Note: the PDK is modified. The flow below ran on IHP SG13G2 with a modified .lib file, in which the cells' delays, pin capacitances and power were randomly rescaled. The results are therefore not those of the original IHP SG13G2. The other PDK files (.lef, .gds, wire RC) are unchanged.

==> config.mk <==
export PLATFORM = ihp-sg13g2
export DESIGN_NAME = tile_raster_scheduler
export DESIGN_NICKNAME = d
export VERILOG_FILES = /design/src/rtl/tile_raster_scheduler.sv
export SDC_FILE = /design/constraint.sdc
export NUM_CORES = 1
export LEC_CHECK = 0
export BUFFER_PORTS_ARGS = -buffer_cell sg13g2_buf_2
export CAP_MARGIN = 10
export CORE_MARGIN = 24
export CORE_UTILIZATION = 64
export CTS_CLUSTER_DIAMETER = 60
export DETAILED_ROUTE_END_ITERATION = 6
export LIB_FILES = /design/modified/sg13g2_stdcell_typ_1p20V_25C.lib
export PLACE_DENSITY = 0.95
export SYNTH_ARGS = -nofsm -noshare
export SYNTH_HDL_FRONTEND = slang
export SYNTH_SLANG_ARGS = --single-unit
==> constraint.sdc <==
create_clock -name BOARD_CLK -period 2 [get_ports BOARD_CLK]
set_clock_uncertainty 0.1 [all_clocks]
set_input_delay 0.2 -clock BOARD_CLK [delete_from_list [all_inputs] [get_ports BOARD_CLK]]
set_output_delay 0.2 -clock BOARD_CLK [all_outputs]
set_load 0.005 [all_outputs]
==> src/rtl/tile_raster_scheduler.sv <==
// tile_raster_scheduler: walks the tiles under a bounding box, ping-ponging two tile buffers between pixel_shader and the flush engine
module tile_raster_scheduler #(
  parameter int TILE_SHIFT = 3,
  parameter int SCREEN_W = 640,
  parameter int SCREEN_H = 480
) (
  input  logic       BOARD_CLK,
  input  logic       RESET_N,
  input  logic       frame_start,
  input  logic [9:0] box_x,
  input  logic [9:0] box_y,
  input  logic [9:0] box_w,
  input  logic [9:0] box_h,
  output logic       busy,
  output logic       frame_done,
  output logic       raster_start,
  input  logic       raster_done,
  output logic       raster_tile_id,
  output logic [9:0] tile_offset_x,
  output logic [9:0] tile_offset_y,
  output logic       flush_start,
  input  logic       flush_done,
  output logic       flush_tile_id,
  output logic [9:0] flush_offset_x,
  output logic [9:0] flush_offset_y
);
  localparam logic [9:0] TX_MAX = 10'(SCREEN_W / (1 << TILE_SHIFT) - 1);
  localparam logic [9:0] TY_MAX = 10'(SCREEN_H / (1 << TILE_SHIFT) - 1);
  typedef enum logic [2:0] {IDLE, SETUP, ISSUE, WAIT, ADVANCE, DRAIN, DONE} state_t;
  state_t state;
  logic [9:0] bx, by, bw, bh, cx, cy, tx0, ty0, tx1, ty1;
  logic [10:0] ex, ey;
  logic empty, flush_active, next_flush_buf, next_raster_buf;
  logic [1:0] buf_full;
  logic [19:0] rec_off [2];
  always_comb begin
    ex = ({1'b0, bx} + {1'b0, bw} - 11'd1) >> TILE_SHIFT;
    ey = ({1'b0, by} + {1'b0, bh} - 11'd1) >> TILE_SHIFT;
    tx0 = bx >> TILE_SHIFT;
    ty0 = by >> TILE_SHIFT;
    tx1 = ex > {1'b0, TX_MAX} ? TX_MAX : ex[9:0];
    ty1 = ey > {1'b0, TY_MAX} ? TY_MAX : ey[9:0];
    empty = bw == '0 || bh == '0 || bx >= 10'(SCREEN_W) || by >= 10'(SCREEN_H);
  end
  always_ff @(posedge BOARD_CLK or negedge RESET_N)
    if (!RESET_N) begin
      state <= IDLE;
      busy <= 1'b0;
      frame_done <= 1'b0;
      raster_start <= 1'b0;
      raster_tile_id <= 1'b0;
      tile_offset_x <= '0;
      tile_offset_y <= '0;
      flush_start <= 1'b0;
      flush_tile_id <= 1'b0;
      flush_offset_x <= '0;
      flush_offset_y <= '0;
      bx <= '0;
      by <= '0;
      bw <= '0;
      bh <= '0;
      cx <= '0;
      cy <= '0;
      buf_full <= '0;
      flush_active <= 1'b0;
      next_flush_buf <= 1'b0;
      next_raster_buf <= 1'b0;
      rec_off[0] <= '0;
      rec_off[1] <= '0;
    end else begin
      raster_start <= 1'b0;
      flush_start <= 1'b0;
      frame_done <= 1'b0;
      case (state)
        IDLE: if (frame_start) begin
          bx <= box_x;
          by <= box_y;
          bw <= box_w;
          bh <= box_h;
          busy <= 1'b1;
          state <= SETUP;
        end
        SETUP: begin
          cx <= tx0;
          cy <= ty0;
          next_raster_buf <= 1'b0;
          next_flush_buf <= 1'b0;
          frame_done <= empty;
          state <= empty ? DONE : ISSUE;
        end
        ISSUE: if (!buf_full[next_raster_buf] && !(flush_active && flush_tile_id == next_raster_buf)) begin
          raster_start <= 1'b1;
          raster_tile_id <= next_raster_buf;
          tile_offset_x <= cx << TILE_SHIFT;
          tile_offset_y <= cy << TILE_SHIFT;
          state <= WAIT;
        end
        WAIT: if (raster_done) begin
          buf_full[raster_tile_id] <= 1'b1;
          rec_off[raster_tile_id] <= {tile_offset_x, tile_offset_y};
          next_raster_buf <= ~next_raster_buf;
          state <= ADVANCE;
        end
        ADVANCE: begin
          if (cx < tx1) cx <= cx + 10'd1;
          else if (cy < ty1) begin
            cx <= tx0;
            cy <= cy + 10'd1;
          end
          state <= (cx < tx1 || cy < ty1) ? ISSUE : DRAIN;
        end
        DRAIN: if (buf_full == '0 && !flush_active) begin
          frame_done <= 1'b1;
          state <= DONE;
        end
        DONE: begin
          busy <= 1'b0;
          state <= IDLE;
        end
        default: state <= IDLE;
      endcase
      // flush channel runs alongside the tile walk; a freshly filled buffer is seen one cycle later
      if (state != IDLE) begin
        if (!flush_active && buf_full[next_flush_buf]) begin
          flush_start <= 1'b1;
          flush_tile_id <= next_flush_buf;
          {flush_offset_x, flush_offset_y} <= rec_off[next_flush_buf];
          flush_active <= 1'b1;
          next_flush_buf <= ~next_flush_buf;
        end
        if (flush_done && flush_active) begin
          flush_active <= 1'b0;
          buf_full[flush_tile_id] <= 1'b0;
        end
      end
    end
endmodule

==> ihp-sg13g2_excerpts/config.mk <==
# Excerpt of ihp-sg13g2/config.mk
# The design's config.mk overrides what is set with ?=.
export DONT_USE_CELLS += \
sg13g2_lgcp_1 \
sg13g2_sighold \
sg13g2_slgcp_1 \
sg13g2_dfrbp_2
export MIN_ROUTING_LAYER    ?= Metal2
export MAX_ROUTING_LAYER    ?= Metal5
==> ihp-sg13g2_excerpts/tech.lef <==
# Excerpt of ihp-sg13g2/lef/sg13g2_tech.lef
LAYER Metal1
  TYPE ROUTING ;
  DIRECTION HORIZONTAL ;
  PITCH 0.42 ;
  WIDTH 0.16 ;
END Metal1
LAYER Metal2
  TYPE ROUTING ;
  DIRECTION VERTICAL ;
  PITCH 0.48 ;
  WIDTH 0.20 ;
END Metal2
LAYER Metal3
  TYPE ROUTING ;
  DIRECTION HORIZONTAL ;
  PITCH 0.42 ;
  WIDTH 0.20 ;
END Metal3
LAYER Metal4
  TYPE ROUTING ;
  DIRECTION VERTICAL ;
  PITCH 0.48 ;
  WIDTH 0.20 ;
END Metal4
LAYER Metal5
  TYPE ROUTING ;
  DIRECTION HORIZONTAL ;
  PITCH 0.42 ;
  WIDTH 0.20 ;
END Metal5
# Excerpt of ihp-sg13g2/lef/sg13g2_stdcell.lef
SITE CoreSite
  CLASS CORE ;
  SIZE 0.48 BY 3.78 ;
END CoreSite
==> ihp-sg13g2_excerpts/setRC.tcl <==
# Excerpt of ihp-sg13g2/setRC.tcl
# Resistance in kohm and capacitance in pF, per um of wire. Final timing uses extracted values instead.
set_layer_rc -layer Metal2 -resistance 2.53519E-03 -capacitance 1.69121E-04
set_layer_rc -layer Metal3 -resistance 1.54329E-03 -capacitance 1.82832E-04
set_layer_rc -layer Metal4 -resistance 6.31424E-04 -capacitance 1.66454E-04
set_layer_rc -layer Metal5 -resistance 6.84051E-04 -capacitance 8.57431E-05
set_wire_rc -signal -resistance 2.07259E-03 -capacitance 1.73072E-04
set_wire_rc -clock -resistance 2.48603E-03 -capacitance 1.44812E-04
==> ihp-sg13g2_excerpts/modified/cells.lib <==
/* modified .lib: these are not the original PDK's values */
/* Excerpt of the modified library that the flow read. It holds, for a selection of cell families,
   the type with the most instances after synthesis of the first run. It also covers part of the
   worst setup path after layout of the first run. Some of that path's arcs have their delay table,
   with only the index points near the path's slews and loads. Where several tables fit an arc's
   edges, the slowest sets its delay; tables that set no delay on this path are left out. Further
   tables are examples, with their first few index points only. Other cells, attributes and tables
   are omitted. */
/* /design/modified/sg13g2_stdcell_typ_1p20V_25C.lib (modified) */
library (sg13g2_stdcell_typ_1p20V_25C) {
  delay_model : table_lookup;
  capacitive_load_unit (1,pf);
  leakage_power_unit : "1pW";
  time_unit : "1ns";
  voltage_unit : "1V";
  input_threshold_pct_fall : 50;
  input_threshold_pct_rise : 50;
  nom_voltage : 1.2;
  output_threshold_pct_fall : 50;
  output_threshold_pct_rise : 50;
  slew_lower_threshold_pct_fall : 20;
  slew_lower_threshold_pct_rise : 20;
  slew_upper_threshold_pct_fall : 80;
  slew_upper_threshold_pct_rise : 80;
  power_lut_template (POWER_7x7ds1) {
    variable_1 : input_transition_time;
    variable_2 : total_output_net_capacitance;
  }
  lu_table_template (TIMING_DELAY_7x7ds1) {
    variable_1 : input_net_transition;
    variable_2 : total_output_net_capacitance;
  }
  power_lut_template (passive_POWER_7x1ds1) {
    variable_1 : input_transition_time;
  }
  cell (sg13g2_a21oi_1) {
    area : 9.072;
    cell_leakage_power : 72.1205;
    pin (Y) {
      direction : "output";
      function : "!((A1*A2)+B1)";
    }
    pin (A1) {
      direction : "input";
      capacitance : 0.00256183;
      rise_capacitance : 0.00253803;
      fall_capacitance : 0.00258563;
    }
    pin (A2) {
      direction : "input";
      capacitance : 0.00259207;
      rise_capacitance : 0.00263145;
      fall_capacitance : 0.00255269;
    }
    pin (B1) {
      direction : "input";
      capacitance : 0.00244655;
      rise_capacitance : 0.00250648;
      fall_capacitance : 0.00238662;
    }
  }
  cell (sg13g2_a221oi_1) {
    area : 14.5152;
    pin (Y) {
      direction : "output";
      function : "!((A1*A2)+(B1*B2)+C1)";
      timing () {
        related_pin : "C1";
        timing_sense : negative_unate;
        timing_type : combinational;
        when : "(!A1 * !A2 * B1 * !B2)";
        cell_fall (TIMING_DELAY_7x7ds1) {
          index_1 ("0.0186, 0.0966, 0.174");
          index_2 ("0.001, 0.0234");
          values ( \
            "0.0173646, 0.0528948", \
            "0.0346699, 0.085037", \
            "0.0440172, 0.109259" \
          );
        }
      }
    }
    pin (A1) {
      direction : "input";
      capacitance : 0.00252157;
      rise_capacitance : 0.00250006;
      fall_capacitance : 0.00254307;
    }
    pin (A2) {
      direction : "input";
      capacitance : 0.0025521;
      rise_capacitance : 0.00259315;
      fall_capacitance : 0.00251106;
    }
    pin (B1) {
      direction : "input";
      capacitance : 0.00248585;
      rise_capacitance : 0.00247878;
      fall_capacitance : 0.00249292;
    }
    pin (B2) {
      direction : "input";
      capacitance : 0.0025675;
      rise_capacitance : 0.00262246;
      fall_capacitance : 0.00251255;
    }
    pin (C1) {
      direction : "input";
      capacitance : 0.00242752;
      rise_capacitance : 0.00249336;
      fall_capacitance : 0.00236167;
    }
  }
  cell (sg13g2_and2_1) {
    area : 9.072;
    cell_leakage_power : 68.805;
    pin (X) {
      direction : "output";
      function : "(A*B)";
    }
    pin (A) {
      direction : "input";
      capacitance : 0.00261884;
      rise_capacitance : 0.0026207;
      fall_capacitance : 0.00261696;
    }
    pin (B) {
      direction : "input";
      capacitance : 0.0026122;
      rise_capacitance : 0.00266718;
      fall_capacitance : 0.00255722;
    }
  }
  cell (sg13g2_and3_1) {
    area : 12.7008;
    pin (X) {
      direction : "output";
      function : "(A*B*C)";
      timing () {
        related_pin : "C";
        timing_sense : positive_unate;
        timing_type : combinational;
        cell_rise (TIMING_DELAY_7x7ds1) {
          index_1 ("0.0966, 0.174, 0.3294");
          index_2 ("0.001, 0.0234");
          values ( \
            "0.06864, 0.108166", \
            "0.0794451, 0.119729", \
            "0.0959296, 0.137767" \
          );
        }
      }
    }
    pin (A) {
      direction : "input";
      capacitance : 0.00261179;
      rise_capacitance : 0.00260446;
      fall_capacitance : 0.00261911;
    }
    pin (B) {
      direction : "input";
      capacitance : 0.00258984;
      rise_capacitance : 0.00263323;
      fall_capacitance : 0.00254646;
    }
    pin (C) {
      direction : "input";
      capacitance : 0.00259815;
      rise_capacitance : 0.00265391;
      fall_capacitance : 0.0025424;
    }
  }
  cell (sg13g2_buf_1) {
    area : 7.2576;
    cell_leakage_power : 69.4997;
    pin (X) {
      direction : "output";
      function : "A";
      timing () {
        related_pin : "A";
        timing_sense : positive_unate;
        timing_type : combinational;
        cell_fall (TIMING_DELAY_7x7ds1) {
          index_1 ("0.0966, 0.174, 0.3294");
          index_2 ("0.0234, 0.039, 0.0648");
          values ( \
            "0.071068, 0.0885425, 0.117263", \
            "0.081732, 0.099261, 0.128057", \
            "0.0972945, 0.114776, 0.143604" \
          );
        }
      }
    }
    pin (A) {
      direction : "input";
      capacitance : 0.00183335;
      rise_capacitance : 0.00185711;
      fall_capacitance : 0.00180958;
    }
  }
  cell (sg13g2_dfrbpq_1) {
    area : 48.9888;
    cell_leakage_power : 331.835;
    pin (Q) {
      direction : "output";
      function : "IQ";
      timing () {
        related_pin : "CLK";
        timing_sense : non_unate;
        timing_type : rising_edge;
        cell_fall (TIMING_DELAY_7x7ds1) {
          index_1 ("0.0186, 0.0966");
          index_2 ("0.0234, 0.039");
          values ( \
            "0.150565, 0.175486", \
            "0.177734, 0.202754" \
          );
        }
      }
    }
    pin (CLK) {
      direction : "input";
      capacitance : 0.00232653;
      rise_capacitance : 0.00249425;
      fall_capacitance : 0.00213085;
      internal_power () {
        rise_power (passive_POWER_7x1ds1) {
          index_1 ("0.0186, 0.0966");
          values ( \
            "0.0118201, 0.0114067" \
          );
        }
      }
    }
    pin (D) {
      direction : "input";
      capacitance : 0.00119248;
      rise_capacitance : 0.00118401;
      fall_capacitance : 0.00120096;
    }
    pin (RESET_B) {
      direction : "input";
      capacitance : 0.00427279;
      rise_capacitance : 0.00428114;
      fall_capacitance : 0.00426584;
    }
    ff (IQ,IQN) {
      clear : "RESET_B'";
      clocked_on : "CLK";
      next_state : "D";
    }
  }
  cell (sg13g2_inv_1) {
    area : 5.4432;
    cell_leakage_power : 65.5233;
    pin (Y) {
      direction : "output";
      function : "!(A)";
      timing () {
        related_pin : "A";
        timing_sense : negative_unate;
        timing_type : combinational;
        cell_rise (TIMING_DELAY_7x7ds1) {
          index_1 ("0.0186, 0.0966");
          index_2 ("0.001, 0.0234");
          values ( \
            "0.0185082, 0.0764072", \
            "0.0358501, 0.114641" \
          );
        }
      }
    }
    pin (A) {
      direction : "input";
      capacitance : 0.00200722;
      rise_capacitance : 0.00204344;
      fall_capacitance : 0.001971;
    }
  }
  cell (sg13g2_mux2_1) {
    area : 18.144;
    cell_leakage_power : 160.12;
    pin (X) {
      direction : "output";
      function : "(!S*A0)+(S*A1)";
      timing () {
        related_pin : "A0";
        timing_sense : positive_unate;
        timing_type : combinational;
        cell_fall (TIMING_DELAY_7x7ds1) {
          index_1 ("0.0186, 0.0966, 0.174");
          index_2 ("0.001, 0.0234");
          values ( \
            "0.0631705, 0.11155", \
            "0.083709, 0.132798", \
            "0.0992686, 0.149832" \
          );
        }
      }
      internal_power () {
        related_pin : "S";
        rise_power (POWER_7x7ds1) {
          index_1 ("0.0186, 0.0966");
          index_2 ("0.001, 0.0234, 0.039");
          values ( \
            "0.0176089, 0.0183473, 0.0184006", \
            "0.0174317, 0.0181327, 0.018246" \
          );
        }
      }
    }
    pin (A0) {
      direction : "input";
      capacitance : 0.00225225;
      rise_capacitance : 0.00228664;
      fall_capacitance : 0.00221784;
    }
    pin (A1) {
      direction : "input";
      capacitance : 0.00233653;
      rise_capacitance : 0.00237079;
      fall_capacitance : 0.00230228;
    }
    pin (S) {
      direction : "input";
      capacitance : 0.00409075;
      rise_capacitance : 0.00412824;
      fall_capacitance : 0.00405326;
    }
  }
  cell (sg13g2_nand2_1) {
    area : 7.2576;
    cell_leakage_power : 79.6207;
    pin (Y) {
      direction : "output";
      function : "!(A*B)";
      timing () {
        related_pin : "B";
        timing_sense : negative_unate;
        timing_type : combinational;
        cell_fall (TIMING_DELAY_7x7ds1) {
          index_1 ("0.174, 0.3294, 0.6408");
          index_2 ("0.0234, 0.039");
          values ( \
            "0.0981795, 0.132001", \
            "0.123793, 0.161847", \
            "0.163648, 0.210523" \
          );
        }
      }
    }
    pin (A) {
      direction : "input";
      capacitance : 0.00242418;
      rise_capacitance : 0.00245922;
      fall_capacitance : 0.00238914;
    }
    pin (B) {
      direction : "input";
      capacitance : 0.00250162;
      rise_capacitance : 0.00260067;
      fall_capacitance : 0.00240257;
    }
  }
  cell (sg13g2_nor2_1) {
    area : 7.2576;
    cell_leakage_power : 83.7527;
    pin (Y) {
      direction : "output";
      function : "!(A+B)";
    }
    pin (A) {
      direction : "input";
      capacitance : 0.00322312;
      rise_capacitance : 0.00319291;
      fall_capacitance : 0.00325333;
    }
    pin (B) {
      direction : "input";
      capacitance : 0.0030942;
      rise_capacitance : 0.00317234;
      fall_capacitance : 0.00301606;
    }
  }
  cell (sg13g2_nor3_1) {
    area : 9.072;
    pin (Y) {
      direction : "output";
      function : "!(A+B+C)";
      timing () {
        related_pin : "A";
        timing_sense : negative_unate;
        timing_type : combinational;
        cell_fall (TIMING_DELAY_7x7ds1) {
          index_1 ("0.0186, 0.0966");
          index_2 ("0.001, 0.0234, 0.039");
          values ( \
            "0.0247446, 0.0700427, 0.0999185", \
            "0.0525151, 0.111849, 0.143718" \
          );
        }
      }
    }
    pin (A) {
      direction : "input";
      capacitance : 0.00319164;
      rise_capacitance : 0.00314834;
      fall_capacitance : 0.00323493;
    }
    pin (B) {
      direction : "input";
      capacitance : 0.0032036;
      rise_capacitance : 0.00319341;
      fall_capacitance : 0.00321379;
    }
    pin (C) {
      direction : "input";
      capacitance : 0.00307269;
      rise_capacitance : 0.00315475;
      fall_capacitance : 0.00299062;
    }
  }
  cell (sg13g2_o21ai_1) {
    area : 9.072;
    cell_leakage_power : 79.7832;
    pin (Y) {
      direction : "output";
      function : "!((A1+A2)*B1)";
      timing () {
        related_pin : "A1";
        timing_sense : negative_unate;
        timing_type : combinational;
        cell_rise (TIMING_DELAY_7x7ds1) {
          index_1 ("0.0186, 0.0966");
          index_2 ("0.001, 0.0234, 0.039");
          values ( \
            "0.0441154, 0.147594, 0.218449", \
            "0.0629299, 0.168981, 0.240024" \
          );
        }
      }
      internal_power () {
        related_pin : "B1";
        rise_power (POWER_7x7ds1) {
          index_1 ("0.0186, 0.0966, 0.174");
          index_2 ("0.001, 0.0234, 0.039");
          values ( \
            "0.00334871, 0.0043642, 0.00434913", \
            "0.00304545, 0.0038975, 0.00397456", \
            "0.00333864, 0.00361147, 0.00388109" \
          );
        }
      }
    }
    pin (A1) {
      direction : "input";
      capacitance : 0.00289953;
      rise_capacitance : 0.00297919;
      fall_capacitance : 0.00281987;
    }
    pin (A2) {
      direction : "input";
      capacitance : 0.00287292;
      rise_capacitance : 0.00303368;
      fall_capacitance : 0.00271215;
    }
    pin (B1) {
      direction : "input";
      capacitance : 0.00276028;
      rise_capacitance : 0.00283767;
      fall_capacitance : 0.00268289;
    }
  }
  cell (sg13g2_or2_1) {
    area : 9.072;
    cell_leakage_power : 85.0223;
    pin (X) {
      direction : "output";
      function : "(A+B)";
      timing () {
        related_pin : "A";
        timing_sense : positive_unate;
        timing_type : combinational;
        cell_rise (TIMING_DELAY_7x7ds1) {
          index_1 ("0.0186, 0.0966, 0.174");
          index_2 ("0.001, 0.0234");
          values ( \
            "0.0332564, 0.0721812", \
            "0.0551829, 0.0944165", \
            "0.0693232, 0.10907" \
          );
        }
      }
    }
    pin (A) {
      direction : "input";
      capacitance : 0.00232062;
      rise_capacitance : 0.00231174;
      fall_capacitance : 0.0023295;
    }
    pin (B) {
      direction : "input";
      capacitance : 0.00215929;
      rise_capacitance : 0.00220802;
      fall_capacitance : 0.00211055;
    }
  }
  cell (sg13g2_tielo) {
    area : 7.2576;
    cell_leakage_power : 43.9645;
    pin (L_LO) {
      direction : "output";
      function : "0";
    }
  }
  cell (sg13g2_xnor2_1) {
    area : 14.5152;
    cell_leakage_power : 171.395;
    pin (Y) {
      direction : "output";
      function : "!(A^B)";
      timing () {
        related_pin : "A";
        timing_sense : non_unate;
        timing_type : combinational;
        cell_rise (TIMING_DELAY_7x7ds1) {
          index_1 ("0.0186, 0.0966, 0.174");
          index_2 ("0.001, 0.0234");
          values ( \
            "0.0310058, 0.106257", \
            "0.0467045, 0.124592", \
            "0.0564569, 0.140429" \
          );
        }
      }
    }
    pin (A) {
      direction : "input";
      capacitance : 0.00460987;
      rise_capacitance : 0.00463708;
      fall_capacitance : 0.00458265;
    }
    pin (B) {
      direction : "input";
      capacitance : 0.00417241;
      rise_capacitance : 0.00418988;
      fall_capacitance : 0.00415495;
    }
  }
}
Results with the modified .lib:
== Use of the excerpt's cells after synthesis of the first run ==
{| class="wikitable"
|+ Cells by type
! cell !! number !! total area (um^2)
|-
| dfrbpq_1 || 127 || 6221.6
|-
| mux2_1 || 94 || 1705.5
|-
| buf_1 || 84 || 609.6
|-
| o21ai_1 || 70 || 635.0
|-
| nand2_1 || 60 || 435.5
|-
| nor2_1 || 54 || 391.9
|-
| a21oi_1 || 49 || 444.5
|-
| inv_1 || 33 || 179.6
|-
| nor3_1 || 25 || 226.8
|-
| xnor2_1 || 22 || 319.3
|-
| and2_1 || 22 || 199.6
|-
| a221oi_1 || 18 || 261.3
|-
| or2_1 || 16 || 145.2
|-
| and3_1 || 8 || 101.6
|-
| tielo || 1 || 7.3
|-
| types not in the excerpt (23) || 195 || 2261.9
|-
| total || 878 || 14146.2
|}

== Slew, load and delay along the final worst setup path of the first run ==
With extracted wires. A load is pins plus wire; the timer also models wire resistance, so a delay can differ from the table's value at that load.

* Kind: reg2reg
* Launch clock arrival: 0.1500 ns

{| class="wikitable"
|+ Arc by arc
! cell !! pins !! transitions !! wire delay to the input (ns) !! input slew (ns) !! load (pF) !! arc delay (ns) !! output arrival (ns)
|-
| dfrbpq_1 || CLK to Q || rise to fall || 0.0000 || 0.0137 || 0.0370 || 0.1703 || 0.3203
|-
| nor4_2 || A to Y || fall to rise || 0.0002 || 0.0854 || 0.0150 || 0.1931 || 0.5137
|-
| and3_1 || C to X || rise to rise || 0.0001 || 0.1615 || 0.0038 || 0.0828 || 0.5966
|-
| nor3_1 || A to Y || rise to fall || 0.0000 || 0.0192 || 0.0038 || 0.0306 || 0.6272
|-
| mux2_1 || A0 to X || fall to fall || 0.0000 || 0.0324 || 0.0088 || 0.0837 || 0.7110
|-
| o21ai_1 || A1 to Y || fall to rise || 0.0001 || 0.0326 || 0.0195 || 0.1331 || 0.8442
|-
| mux2_1 || S to X || rise to fall || 0.0003 || 0.1463 || 0.0203 || 0.1574 || 1.0019
|-
| and3_1 || A to X || fall to fall || 0.0004 || 0.0569 || 0.0038 || 0.0439 || 1.0461
|-
| a22oi_1 || A2 to Y || fall to rise || 0.0000 || 0.0128 || 0.0037 || 0.0516 || 1.0977
|-
| o21ai_1 || A2 to Y || rise to fall || 0.0000 || 0.0492 || 0.0066 || 0.0483 || 1.1460
|-
| o21ai_1 || A2 to Y || fall to rise || 0.0000 || 0.0392 || 0.0268 || 0.1645 || 1.3106
|-
| nand2_1 || B to Y || rise to fall || 0.0003 || 0.1904 || 0.0323 || 0.1201 || 1.4309
|-
| buf_1 || A to X || fall to fall || 0.0003 || 0.1012 || 0.0373 || 0.0870 || 1.5182
|-
| nor3_1 || C to Y || fall to rise || 0.0003 || 0.0605 || 0.0060 || 0.1012 || 1.6197
|-
| a221oi_1 || C1 to Y || rise to fall || 0.0001 || 0.1022 || 0.0043 || 0.0429 || 1.6627
|}

* Data arrival time: 1.6627 ns
* Data required time: 1.9563 ns
* Path slack: 0.2936 ns

Results with the modified .lib:
==> flow_summary.rst, run 1 <==
.. list-table::
   :header-rows: 1

   * - Metric
     - Value
   * - Iteration-0 DRC Markers
     - 659
   * - Placeable core region
     - 21300 sq um
   * - Synthesized area divided by synthesized cell count
     - 16.1 sq um
   * - Post-Place Worst Slack
     - 381 ps
   * - Area share of the largest cell type after synthesis
     - 44.0%
   * - Number of rows created at floorplan
     - 38
   * - Dominant register cell in the synthesized netlist
     - sg13g2_dfrbpq_1
   * - Top library cells by usage in the layout, fill and taps aside
     - sg13g2_dfrbpq_1 (127), sg13g2_mux2_1 (94), sg13g2_buf_2 (79)
   * - Clock transition at the registers of the reported paths
     - 10 ps
   * - Arrival time worst endpoint
     - 1660 ps
   * - Final standard cell utilization of the core
     - 75.3%
   * - CTS tree
     - done
   * - Hold Vio Cnt, Final
     - 0
   * - Area Overhead vs Synth
     - 13.4%
   * - Sequential-to-total area share from yosys stat
     - 44.0%
   * - Avg WL per Cell
     - 27.4 um
   * - Worst Max-Slew Pin Slew
     - 219 ps
   * - Min-Delay Path Class
     - in2async
   * - Largest family of logic cells by synthesized area
     - simple AND/OR/NAND/NOR gates
   * - Data required time of the critical path
     - 1960 ps
   * - Pin count of the biggest net entering global routing
     - 17
   * - TritonCTS Buffers
     - 49
   * - Antenna violations before repair
     - 0
   * - Count of nets after finishing
     - 1020
   * - Post-CTS Repair Setup Buffers
     - 0
   * - Commonest non-fill, non-tap cell in the layout
     - sg13g2_dfrbpq_1
   * - Router iterations before antenna repair
     - 4
   * - Horizontal die dimension
     - 197 um
   * - Number of unique standard cell types used by synthesis
     - 38
   * - Final Critical Period
     - 1710 ps
   * - Post_cts resized
     - 0
   * - Family with the most delay on the worst path
     - simple AND/OR/NAND/NOR gates
   * - GRT Util Overall
     - 9.30%
   * - Cell area after synthesis
     - 14100 sq um
   * - Maximum Capacitance Violations
     - 0
   * - Synth Warn #
     - 1
   * - Number of instances in the synthesized netlist
     - 878
   * - I/O pins
     - 91
   * - Layout cell share with drive strength beyond 1
     - 15.5%
   * - Final weighted congestion in routability-driven placement
     - 0.509
   * - GRT overflow
     - 0
   * - Antenna viol nets, final
     - 0
   * - Insertion delay of the later-clocked pin in the worst-skew pair
     - 150 ps
   * - Wire length after detailed routing
     - 26700 um
   * - IO buf count
     - 78
   * - RSZ-0062 raised after global routing
     - no
   * - Violations in the final reports
     - fanout limit
   * - Slowest-stage cell, CP
     - sg13g2_nor4_2
   * - Combined buffer and inverter count along the critical path
     - 1
   * - Xor-xnor portion of the synthesized cell area
     - 3.49%
   * - Internal reg-to-reg setup slack
     - 290 ps
   * - Maximum fanout count along the critical path
     - 8
   * - Top cell by count, worst path
     - sg13g2_o21ai_1
   * - Sum Neg Setup Slack
     - 0 ps
   * - Sequence of cells on the critical path
     - nor4_2 > and3_1 > nor3_1 > mux2_1 > o21ai_1 > mux2_1 > and3_1 > a22oi_1 > o21ai_1 > o21ai_1 > nand2_1 > buf_1 > nor3_1 > a221oi_1
   * - Mux cell area share after synthesis
     - 12.1%
   * - Die Height
     - 197 um
   * - Area occupied by multi-input gates
     - 6860 sq um
   * - Post-detailed-placement half-perimeter wirelength
     - 19500 um
   * - Max-fanout violation count
     - 1
   * - Run status
     - complete, but fails checks
   * - Most area-hungry cell type in the Yosys netlist
     - sg13g2_dfrbpq_1
   * - Worst slew slack as a fraction of its limit
     - 91.3%
   * - Top post-synthesis cells by area
     - sg13g2_dfrbpq_1 (44%), sg13g2_mux2_1 (12%), sg13g2_o21ai_1 (4.5%)
   * - Initial core utilization
     - 66.4%
   * - Number of buffers between clock root and the deepest sink
     - 3
   * - Vias
     - 6562
   * - Crit Path Class
     - reg2reg
   * - Ant diodes
     - 0
   * - Wire length of the first global-routing pass
     - 42700 um
   * - Root buffer cell
     - sg13g2_buf_8
   * - Number of inserted filler cells in the final layout
     - 873
   * - Max stage delay on crit path
     - 190 ps
   * - Kind of capture point of the worst setup path
     - register
   * - Number of tapcells
     - 0
   * - Setup slack of the critical path after layout
     - 294 ps
   * - Cts-stage hold buffer count
     - 0
   * - Area enclosed by the die boundary
     - 38700 sq um
   * - Detailed-route vias per instance
     - 6.74
   * - Post-synthesis simple-gate area fraction
     - 20.9%
   * - Final setup fails
     - 0
   * - Number of global-route vias before repair
     - 6518
   * - Startpoint kind of the worst setup timing path
     - register
   * - Number of levels in the clock H-tree
     - 5
   * - Clock sink count
     - 127
   * - Synthesized flop and latch total
     - 127
   * - Final routed DRC violation total
     - 0
   * - Max-slew violation count
     - 0
   * - Share of the cycle needed by the critical path after routing
     - 85.3%
   * - Post-synthesis compound-gate area fraction
     - 12.1%
   * - Sequential cell area
     - 6220 sq um
   * - Maximum operating frequency
     - 0.586 GHz
## stage by stage
| stage | cell area, sq um | hold WS, ps | instances |
|---|---|---|---|
| global route | 16000 | 34.6 | 974 |
| floorplan | 14200 | 65.8 | 889 |
| CTS | 16000 | 43.4 | 974 |
| global placement | 14500 | 73.0 | 924 |
| finish | 16000 | 56.9 | 974 |
| detailed placement | 14500 | 76.0 | 924 |
## sequential cells by signal, indices dropped and copies added (netlist names), 10 cells and up
register and flops:
bh 10, cy 10, rec_off 28, by 10, bw 10, bx 10
## area by class of cell
class                   instances  share of cell area, %
clock buffers                  50                   9.44
multi-input cells             610                   42.8
flip-flops and latches        127                   38.8
repair buffers                141                   7.26
inverters                      34                   1.17
tie cells                      12                  0.543
## synthesized netlist by cell type (8+ instances only)
master           instances
sg13g2_mux2_1           94
sg13g2_buf_1            84
sg13g2_buf_2            16
sg13g2_or2_1            16
sg13g2_nor4_1           13
sg13g2_nand4_1          13
sg13g2_a21oi_1          49
sg13g2_nor2_1           54
sg13g2_nand2b_1         13
sg13g2_nand3_1          27
sg13g2_a21o_1           12
sg13g2_dfrbpq_1        127
sg13g2_and2_1           22
sg13g2_a221oi_1         18
sg13g2_xor2_1           12
sg13g2_nand2_1          60
sg13g2_inv_1            33
sg13g2_nor2b_1          21
sg13g2_nor3_1           25
sg13g2_a22oi_1          17
sg13g2_and3_1            8
sg13g2_xnor2_1          22
sg13g2_or3_1            10
sg13g2_o21ai_1          70
## path summary, 6_finish.rpt
| check | startpoint | to | depth (start not counted) |
|---|---|---|---|
| min in group BOARD_CLK | box_x[9] | bx[9] | 2 |
| hold reg to reg | cy[9] | cy[9] | 1 |
| max in group asynchronous | RESET_N | flush_offset_y[3] | 6 |
| setup reg to reg | by[5] | cx[5] | 14 |
| hold / removal | RESET_N | bw[5] | 1 |
| setup / recovery | by[5] | cx[5] | 14 |
## worst reg2reg max path: cells and delay by family (launching register included)
kind	cells	stage delay [ps]
simple gates	6	560
compound gates	5	430
mux	2	240
flops	1	170
buf+inv	1	90
## kinds of logic (layout without fill, tap and decap cells)
family,count (synthesis),after routing
other cells,1,12
compound gates,168,168
xor+xnor,34,34
mux,94,94
simple gates,314,314
flops,127,127
buf+inv,140,225
## routing by layer
metal | share of wire (%) | GRT usage (%) | wire length [um]
Metal2 | 53 | 24.2 | 14100
Metal3 | 42 | 14.1 | 11300
Metal4 | 4.7 | 0.0911 | 1250
Metal5 | 0.026 | 0 | 7
Power of run 1 is left out: the tool's default activity adds up to more than one toggle a clock period on the data nets, which glitch-free logic cannot reach.
==> run 2: changes to the inputs <==
ABC_AREA = 1   (was default)
CORE_UTILIZATION = 63   (was 64)
Results with the modified .lib:
==> run 2 against run 1 <==
The run still ends with fanout limit unresolved; highest routed layer is now Metal4; synthesized cell count is 11% lower; non-clock buffer count fell by 9; register-to-register slack improved by 460 ps.
==> flow_summary.rst, run 2 <==
.. list-table::
   :header-rows: 1

   * - Metric
     - Value
   * - Layout cell share with drive strength beyond 1
     - 19.2% (was 15.5%)
   * - Synth Warn #
     - 1 (unchanged)
   * - Post-synthesis simple-gate area fraction
     - 23.6% (was 20.9%)
   * - Flip-flop count of the largest register, all copies and words added
     - 28 (unchanged)
   * - Layer with the highest usage
     - Metal2 (unchanged)
   * - Synthesized flop and latch total
     - 127 (unchanged)
   * - Number of cells on the worst reg-to-reg path
     - 27 (was 14)
   * - Max-fanout violation count
     - 1 (unchanged)
   * - Most area-hungry cell type in the Yosys netlist
     - sg13g2_dfrbpq_1 (unchanged)
   * - Metal4 usage
     - 0.323% (was 0.0911%)
   * - Capture point of the worst reg-to-reg path
     - cy[6] (was cx[5])
   * - Number of inserted filler cells in the final layout
     - 760 (was 873)
   * - Number of global-route vias before repair
     - 5588 (was 6518)
   * - Count of nets after finishing
     - 977 (was 1020)
   * - Violations in the final reports
     - fanout limit (unchanged)
   * - Cell area after synthesis
     - 12400 sq um (was 14100 sq um)
   * - TritonCTS Buffers
     - 49 (unchanged)
   * - Antenna viol nets, final
     - 0 (unchanged)
   * - Final routed DRC violation total
     - 0 (unchanged)
   * - Post_cts resized
     - 0 (unchanged)
   * - Xor-xnor portion of the synthesized cell area
     - 5.62% (was 3.49%)
   * - Kind of capture point of the worst setup path
     - register (unchanged)
   * - Number of rows created at floorplan
     - 36 (was 38)
   * - Metal3 track demand over resource in global routing
     - 13.8% (was 14.1%)
   * - Largest reg by FF count
     - rec_off (unchanged)
   * - RSZ-0062 raised after global routing
     - no (unchanged)
   * - Crit Path Class
     - reg2reg (unchanged)
   * - Synthesized area divided by synthesized cell count
     - 15.8 sq um (was 16.1 sq um)
   * - Share of the cycle needed by the critical path after routing
     - 62.1% (was 85.3%)
   * - Placeable core region
     - 19100 sq um (was 21300 sq um)
   * - Cts-stage hold buffer count
     - 0 (unchanged)
   * - Number of levels in the clock H-tree
     - 5 (unchanged)
   * - Wire length of the first global-routing pass
     - 38700 um (was 42700 um)
   * - Worst slew slack as a fraction of its limit
     - 91.9% (was 91.3%)
   * - Worst hold path startpoint
     - box_y[5]
   * - Ant diodes
     - 0 (unchanged)
   * - Origin of the critical flop-to-flop path
     - by[3] (was by[5])
   * - Post-synthesis compound-gate area fraction
     - 7.12% (was 12.1%)
   * - Iteration-0 DRC Markers
     - 398 (was 659)
   * - Area occupied by multi-input gates
     - 5230 sq um (was 6860 sq um)
   * - Post-CTS Repair Setup Buffers
     - 0 (unchanged)
   * - Horizontal die dimension
     - 188 um (was 197 um)
   * - Commonest non-fill, non-tap cell in the layout
     - sg13g2_nand2_1 (was sg13g2_dfrbpq_1)
   * - Die Height
     - 188 um (was 197 um)
   * - Data required time of the critical path
     - 1970 ps (was 1960 ps)
   * - Sequential-to-total area share from yosys stat
     - 50.2% (was 44.0%)
   * - Maximum operating frequency
     - 0.805 GHz (was 0.586 GHz)
   * - Top library cells by usage in the layout, fill and taps aside
     - sg13g2_nand2_1 (171), sg13g2_dfrbpq_1 (127), sg13g2_o21ai_1 (95) (was sg13g2_dfrbpq_1 (127), sg13g2_mux2_1 (94), sg13g2_buf_2 (79))
   * - Pin count of the biggest net entering global routing
     - 17 (unchanged)
   * - Area share of the largest cell type after synthesis
     - 50.2% (was 44.0%)
   * - Worst Max-Slew Pin Slew
     - 204 ps (was 219 ps)
   * - Root buffer cell
     - sg13g2_buf_8 (unchanged)
   * - Final setup fails
     - 0 (unchanged)
   * - Final Non-Filler Cells
     - 931 (was 974)
   * - IO buf count
     - 78 (unchanged)
   * - Sum Neg Setup Slack
     - 0 ps (unchanged)
   * - Crit path from
     - by[3] (was by[5])
   * - Termination of the worst setup path
     - cy[6] (was cx[5])
   * - Antenna violations before repair
     - 0 (unchanged)
   * - Number of instances in the synthesized netlist
     - 785 (was 878)
   * - Run status
     - complete, but fails checks (unchanged)
   * - Maximum fanout count along the critical path
     - 8 (unchanged)
   * - Number of buffers between clock root and the deepest sink
     - 3 (unchanged)
   * - Arrival time worst endpoint
     - 1210 ps (was 1660 ps)
   * - Most frequent cell after synthesis
     - sg13g2_nand2_1 (was sg13g2_dfrbpq_1)
   * - Avg WL per Cell
     - 26.2 um (was 27.4 um)
   * - Insertion delay of the later-clocked pin in the worst-skew pair
     - 150 ps (about the same)
   * - Number of tapcells
     - 0 (unchanged)
   * - Detailed-route vias per instance
     - 6.09 (was 6.74)
   * - Initial core utilization
     - 65.0% (was 66.4%)
   * - Area enclosed by the die boundary
     - 35500 sq um (was 38700 sq um)
   * - Max-slew violation count
     - 0 (unchanged)
   * - I/O pins
     - 91 (unchanged)
   * - GRT overflow
     - 0 (unchanged)
   * - Clock transition at the registers of the reported paths
     - 10 ps (about the same)
   * - Final Critical Period
     - 1240 ps (was 1710 ps)
   * - Sequential cell area
     - 6220 sq um (unchanged)
   * - Vias
     - 5670 (was 6562)
   * - Final weighted congestion in routability-driven placement
     - 0.529 (was 0.509)
   * - Metal2 capacity usage during global routing
     - 24.6% (was 24.2%)
   * - CTS tree
     - done (unchanged)
   * - Router iterations before antenna repair
     - 4 (unchanged)
   * - Dominant register cell in the synthesized netlist
     - sg13g2_dfrbpq_1 (unchanged)
   * - Clock sink count
     - 127 (unchanged)
   * - Area Overhead vs Synth
     - 18.0% (was 13.4%)
   * - Min-Delay Path Class
     - in2reg (was in2async)
   * - Top post-synthesis cells by area
     - sg13g2_dfrbpq_1 (50%), sg13g2_nand2_1 (10%), sg13g2_o21ai_1 (6.9%) (was sg13g2_dfrbpq_1 (44%), sg13g2_mux2_1 (12%), sg13g2_o21ai_1 (4.5%))
   * - Maximum Capacitance Violations
     - 0 (unchanged)
   * - Post-detailed-placement half-perimeter wirelength
     - 17000 um (was 19500 um)
   * - Post-synth top cells
     - sg13g2_nand2_1 (171), sg13g2_dfrbpq_1 (127), sg13g2_o21ai_1 (95) (was sg13g2_dfrbpq_1 (127), sg13g2_mux2_1 (94), sg13g2_buf_1 (84))
   * - Startpoint kind of the worst setup timing path
     - register (unchanged)
   * - Number of unique standard cell types used by synthesis
     - 25 (was 38)
   * - Mux cell area share after synthesis
     - 5.85% (was 12.1%)
   * - GRT Util Overall
     - 9.35% (was 9.30%)
   * - Largest family of logic cells by synthesized area
     - simple AND/OR/NAND/NOR gates (unchanged)
   * - Wire length after detailed routing
     - 24400 um (was 26700 um)
   * - Hold Vio Cnt, Final
     - 0 (unchanged)
   * - Internal reg-to-reg setup slack
     - 760 ps (was 290 ps)
   * - Cell Count Post-Placement
     - 881 (was 924)
[run 2: cell types whose count changed in the layout (fill, tap and decap cells not counted), moves of 21 or more]
cell	delta
sg13g2_nor3_1	-25
sg13g2_nand2_2	+37
sg13g2_inv_1	+36
sg13g2_mux2_1	-54
sg13g2_nand2_1	+111
sg13g2_o21ai_1	+25
sg13g2_and2_1	-22
sg13g2_nor2b_1	-21
sg13g2_a21oi_1	-48
sg13g2_nand2b_1	+28
sg13g2_nor2_1	-34
[run 2: final cells by class]
type,instances,share of cell area [%]
Inverter,79,3.31
Clock buffer,50,10.3
Timing Repair Buffer,132,7.51
Sequential cell,127,42.5
Multi-Input combinational cell,531,35.7
Tie cell,12,0.595
[run 2: worst min path at each step]
| stage | slack (ps) | end | cells past startpoint |
|---|---|---|---|
| after floorplan | 70 | rec_off[13] | 2 |
| after global placement | 80 | flush_offset_y[9] | 2 |
| after detailed placement | 80 | flush_offset_x[6] | 2 |
| after CTS | 50 | by[5] | 2 |
| after global routing | 50 | by[5] | 2 |
| final | 60 | by[5] | 2 |
[run 2: critical path, cell delays in order (launching register included)]
cell and delay [ps]:
sg13g2_dfrbpq_1 160, sg13g2_xnor2_1 60, sg13g2_xnor2_1 70, sg13g2_nand2_1 30, sg13g2_nand2_2 30, sg13g2_nand2_2 10
sg13g2_nand2_2 20, sg13g2_nand2_2 10, sg13g2_nand2_2 30, sg13g2_nand2_2 10, sg13g2_nand2_2 20, sg13g2_nand2_2 20
sg13g2_nand4_1 50, sg13g2_nand2_1 20, sg13g2_inv_1 30, sg13g2_nand2_2 10, sg13g2_nand2_2 40, sg13g2_nand2_2 20
sg13g2_inv_1 20, sg13g2_o21ai_1 70, sg13g2_inv_4 30, sg13g2_nand2_2 20, sg13g2_nand3_1 60, sg13g2_nand2_2 40
sg13g2_nand2_2 50, sg13g2_buf_1 80, sg13g2_nand2_2 20, sg13g2_nand2_1 20
[run 2: cell families (layout without fill, tap and decap cells)]
kind of cell,count (synthesis),in the layout
buffers and inverters,126,261
flip-flops,127,127
AO/OA/AOI/OAI,97,97
XOR/XNOR,48,48
AND/OR/NAND/NOR,346,346
multiplexers,40,40
other,1,12
[run 2: metal layers]
| metal | wire [um] | up-vias |
|---|---|---|
| Metal1 | - | 2896 |
| Metal2 | 12900 | 2580 |
| Metal3 | 10300 | 194 |
| Metal4 | 1180 | 0 |
| Metal5 | 0 | - |
[run 2: per-stage QoR]
stage	hold slack [ps]	util (%)	setup WS [ps]	cell area (sq um)
3_5_place_dp	79.5	68.8	779	13100
3_3_place_gp	77.3	68.8	823	13100
5_1_grt	47.3	76.7	631	14600
2_1_floorplan	71.7	-	943	12500
6_report	64.0	76.7	758	14600
4_1_cts	54.0	76.7	767	14600
Power of run 2 is left out for the same reason.
==> run 3: changes to the inputs <==
CORE_UTILIZATION = 58   (was 63)
PLACE_DENSITY = 0.9   (was 0.95)
clock period = 1.3 ns   (was 2 ns; I/O delays follow)
Results with the modified .lib:
==> run 3 against run 2 <==
The run still ends with fanout limit unresolved; non-clock buffer count up 53; core utilization down 3.2 points; clock-buffer cell count unchanged; via count up 3.4%; first-iteration DRC count down 8.8%; register-to-register slack worse by 660 ps; routed wire length up 5.7%; sequential cell count unchanged; worst hold slack worse by 47 ps; maximum frequency up 3.6%; setup slack worse by 660 ps; final cell count up 5.7%; critical path type unchanged; critical endpoint is now cy[5].
==> flow_summary.rst, run 3 (synthesized netlist as in run 2, its figures left out) <==
.. list-table::
   :header-rows: 1

   * - Metric
     - Value
   * - Top cell by count, worst path
     - sg13g2_nand2_2 (unchanged)
   * - Initial core utilization
     - 59.2% (was 65.0%)
   * - Insertion delay of the later-clocked pin in the worst-skew pair
     - 150 ps (about the same)
   * - Antenna viol nets, final
     - 0 (unchanged)
   * - Min-Delay Path Class
     - in2async (was in2reg)
   * - Number of rows created at floorplan
     - 38 (was 36)
   * - Placed inst area
     - 13200 sq um (was 13100 sq um)
   * - Count of nets after finishing
     - 1030 (was 977)
   * - Number of tapcells
     - 0 (unchanged)
   * - Kind of capture point of the worst setup path
     - register (unchanged)
   * - Die Height
     - 194 um (was 188 um)
   * - Internal reg-to-reg setup slack
     - 100 ps (was 760 ps)
   * - Layout cell share with drive strength beyond 1
     - 19.6% (was 19.2%)
   * - Avg WL per Cell
     - 26.2 um (about the same)
   * - Final setup fails
     - 0 (unchanged)
   * - Antenna violations before repair
     - 0 (unchanged)
   * - Number of levels in the clock H-tree
     - 5 (unchanged)
   * - Pin count of the biggest net entering global routing
     - 17 (unchanged)
   * - Final Critical Period
     - 1200 ps (was 1240 ps)
   * - Largest reg by FF count
     - rec_off (unchanged)
   * - Vias
     - 5861 (was 5670)
   * - Clock sink count
     - 127 (unchanged)
   * - Ant diodes
     - 0 (unchanged)
   * - Final routed DRC violation total
     - 0 (unchanged)
   * - Iteration-0 DRC Markers
     - 363 (was 398)
   * - Run status
     - complete, but fails checks (unchanged)
   * - Final weighted congestion in routability-driven placement
     - 0.542 (was 0.529)
   * - Data required time of the critical path
     - 1260 ps (was 1970 ps)
   * - Area enclosed by the die boundary
     - 37700 sq um (was 35500 sq um)
   * - Crit Path Class
     - reg2reg (unchanged)
   * - Max stage delay on crit path
     - 140 ps (was 160 ps)
   * - Detailed-route vias per instance
     - 5.96 (was 6.09)
   * - Hold Vio Cnt, Final
     - 0 (unchanged)
   * - Final standard cell utilization of the core
     - 73.5% (was 76.7%)
   * - Flip-flop count of the largest register, all copies and words added
     - 28 (unchanged)
   * - Violations in the final reports
     - fanout limit (unchanged)
   * - Max-slew violation count
     - 0 (unchanged)
   * - Wire length after detailed routing
     - 25800 um (was 24400 um)
   * - Placeable core region
     - 21000 sq um (was 19100 sq um)
   * - IO buf count
     - 78 (unchanged)
   * - Area Overhead vs Synth
     - 24.2% (was 18.0%)
   * - Number of buffers between clock root and the deepest sink
     - 3 (unchanged)
   * - Sequential cell area
     - 6230 sq um (was 6220 sq um)
   * - Capture point of the worst reg-to-reg path
     - cy[5] (was cy[6])
   * - Slowest-stage cell, CP
     - sg13g2_dfrbpq_1 (unchanged)
   * - Origin of the critical flop-to-flop path
     - by[1] (was by[3])
   * - Max-fanout violation count
     - 1 (unchanged)
   * - Share of the cycle needed by the critical path after routing
     - 92.2% (was 62.1%)
   * - Clock transition at the registers of the reported paths
     - 10 ps (about the same)
   * - Final Non-Filler Cells
     - 984 (was 931)
   * - Root buffer cell
     - sg13g2_buf_8 (unchanged)
   * - Maximum fanout count along the critical path
     - 8 (unchanged)
   * - Cell Count Post-Placement
     - 887 (was 881)
   * - Number of cells on the worst reg-to-reg path
     - 29 (was 27)
   * - Maximum operating frequency
     - 0.834 GHz (was 0.805 GHz)
   * - GRT Util Overall
     - 9.28% (was 9.35%)
   * - Metal4 WL
     - 1160 um (was 1180 um)
   * - Metal3 wire length
     - 10300 um (about the same)
   * - CTS tree
     - done (unchanged)
   * - Number of global-route vias before repair
     - 5743 (was 5588)
   * - TritonCTS Buffers
     - 49 (unchanged)
   * - Routed length on Metal2
     - 14200 um (was 12900 um)
   * - Number of inserted filler cells in the final layout
     - 854 (was 760)
   * - Horizontal die dimension
     - 194 um (was 188 um)
   * - Post-detailed-placement half-perimeter wirelength
     - 16900 um (was 17000 um)
   * - Worst slew slack as a fraction of its limit
     - 91.0% (was 91.9%)
   * - Worst Max-Slew Pin Slew
     - 225 ps (was 204 ps)
   * - Maximum Capacitance Violations
     - 0 (unchanged)
   * - GRT overflow
     - 0 (unchanged)
   * - Arrival time worst endpoint
     - 1160 ps (was 1210 ps)
   * - Top library cells by usage in the layout, fill and taps aside
     - sg13g2_nand2_1 (170), sg13g2_dfrbpq_1 (120), sg13g2_o21ai_1 (95) (was sg13g2_nand2_1 (171), sg13g2_dfrbpq_1 (127), sg13g2_o21ai_1 (95))
   * - Worst hold-check slack
     - 16.9 ps (was 64.0 ps)
   * - Commonest non-fill, non-tap cell in the layout
     - sg13g2_nand2_1 (unchanged)
   * - I/O pins
     - 91 (unchanged)
   * - Startpoint kind of the worst setup timing path
     - register (unchanged)
   * - Post-route cell area
     - 15400 sq um (was 14600 sq um)
   * - Area occupied by multi-input gates
     - 5240 sq um (was 5230 sq um)
   * - Router iterations before antenna repair
     - 4 (unchanged)
   * - Wire length of the first global-routing pass
     - 39600 um (was 38700 um)
-- run 3: area by class of cell --
type | instances | area share (%)
tie cells | 12 | 0.565
clock buffers | 50 | 9.82
flip-flops and latches | 127 | 40.5
multi-input cells | 531 | 34.0
repair buffers | 185 | 12.0
inverters | 79 | 3.14
-- run 3: stage by stage --
| step | TNS [ps] | setup slack [ps] |
|---|---|---|
| floorplan | 0 | 243 |
| global placement | 0 | 153 |
| detailed placement | 0 | 79.7 |
| CTS | 0 | 60.1 |
| global route | -15.1 | -13.9 |
| finish | 0 | 101 |
-- run 3: worst max-delay path, delay by kind of cell (launching register included) --
family / cells / cell delay [ps]
compound gates: 1 / 80
flops: 1 / 140
simple gates: 24 / 640
buf+inv: 4 / 140
-- run 3: layer usage --
layer   up-vias  global-route usage [%]  part of all wire, %
Metal2     2631                    25.4                   55
Metal1     3020                       -                    -
Metal5        -                       0                 0.14
Metal3      205                    13.2                   40
Metal4        5                       0                  4.5
-- run 3: worst max-delay path by stage --
stage          startpoint     to  slack, ps
6_report            by[1]  cy[5]        100
2_1_floorplan       by[3]  cy[7]        240
3_5_place_dp        by[3]  cy[6]         80
5_1_grt             by[1]  cy[5]        -10
3_3_place_gp        by[3]  cy[8]        150
4_1_cts             by[3]  cy[5]         60
-- run 3: repair_timing --
item                                    in CTS  in global routing
hold endpoints to repair                    38                  1
gates resized for setup                      0                 12
setup buffers                                0                  8
hold buffers                                38                  1
endpoints found under the setup margin       0                 16
Power of run 3 is left out for the same reason.
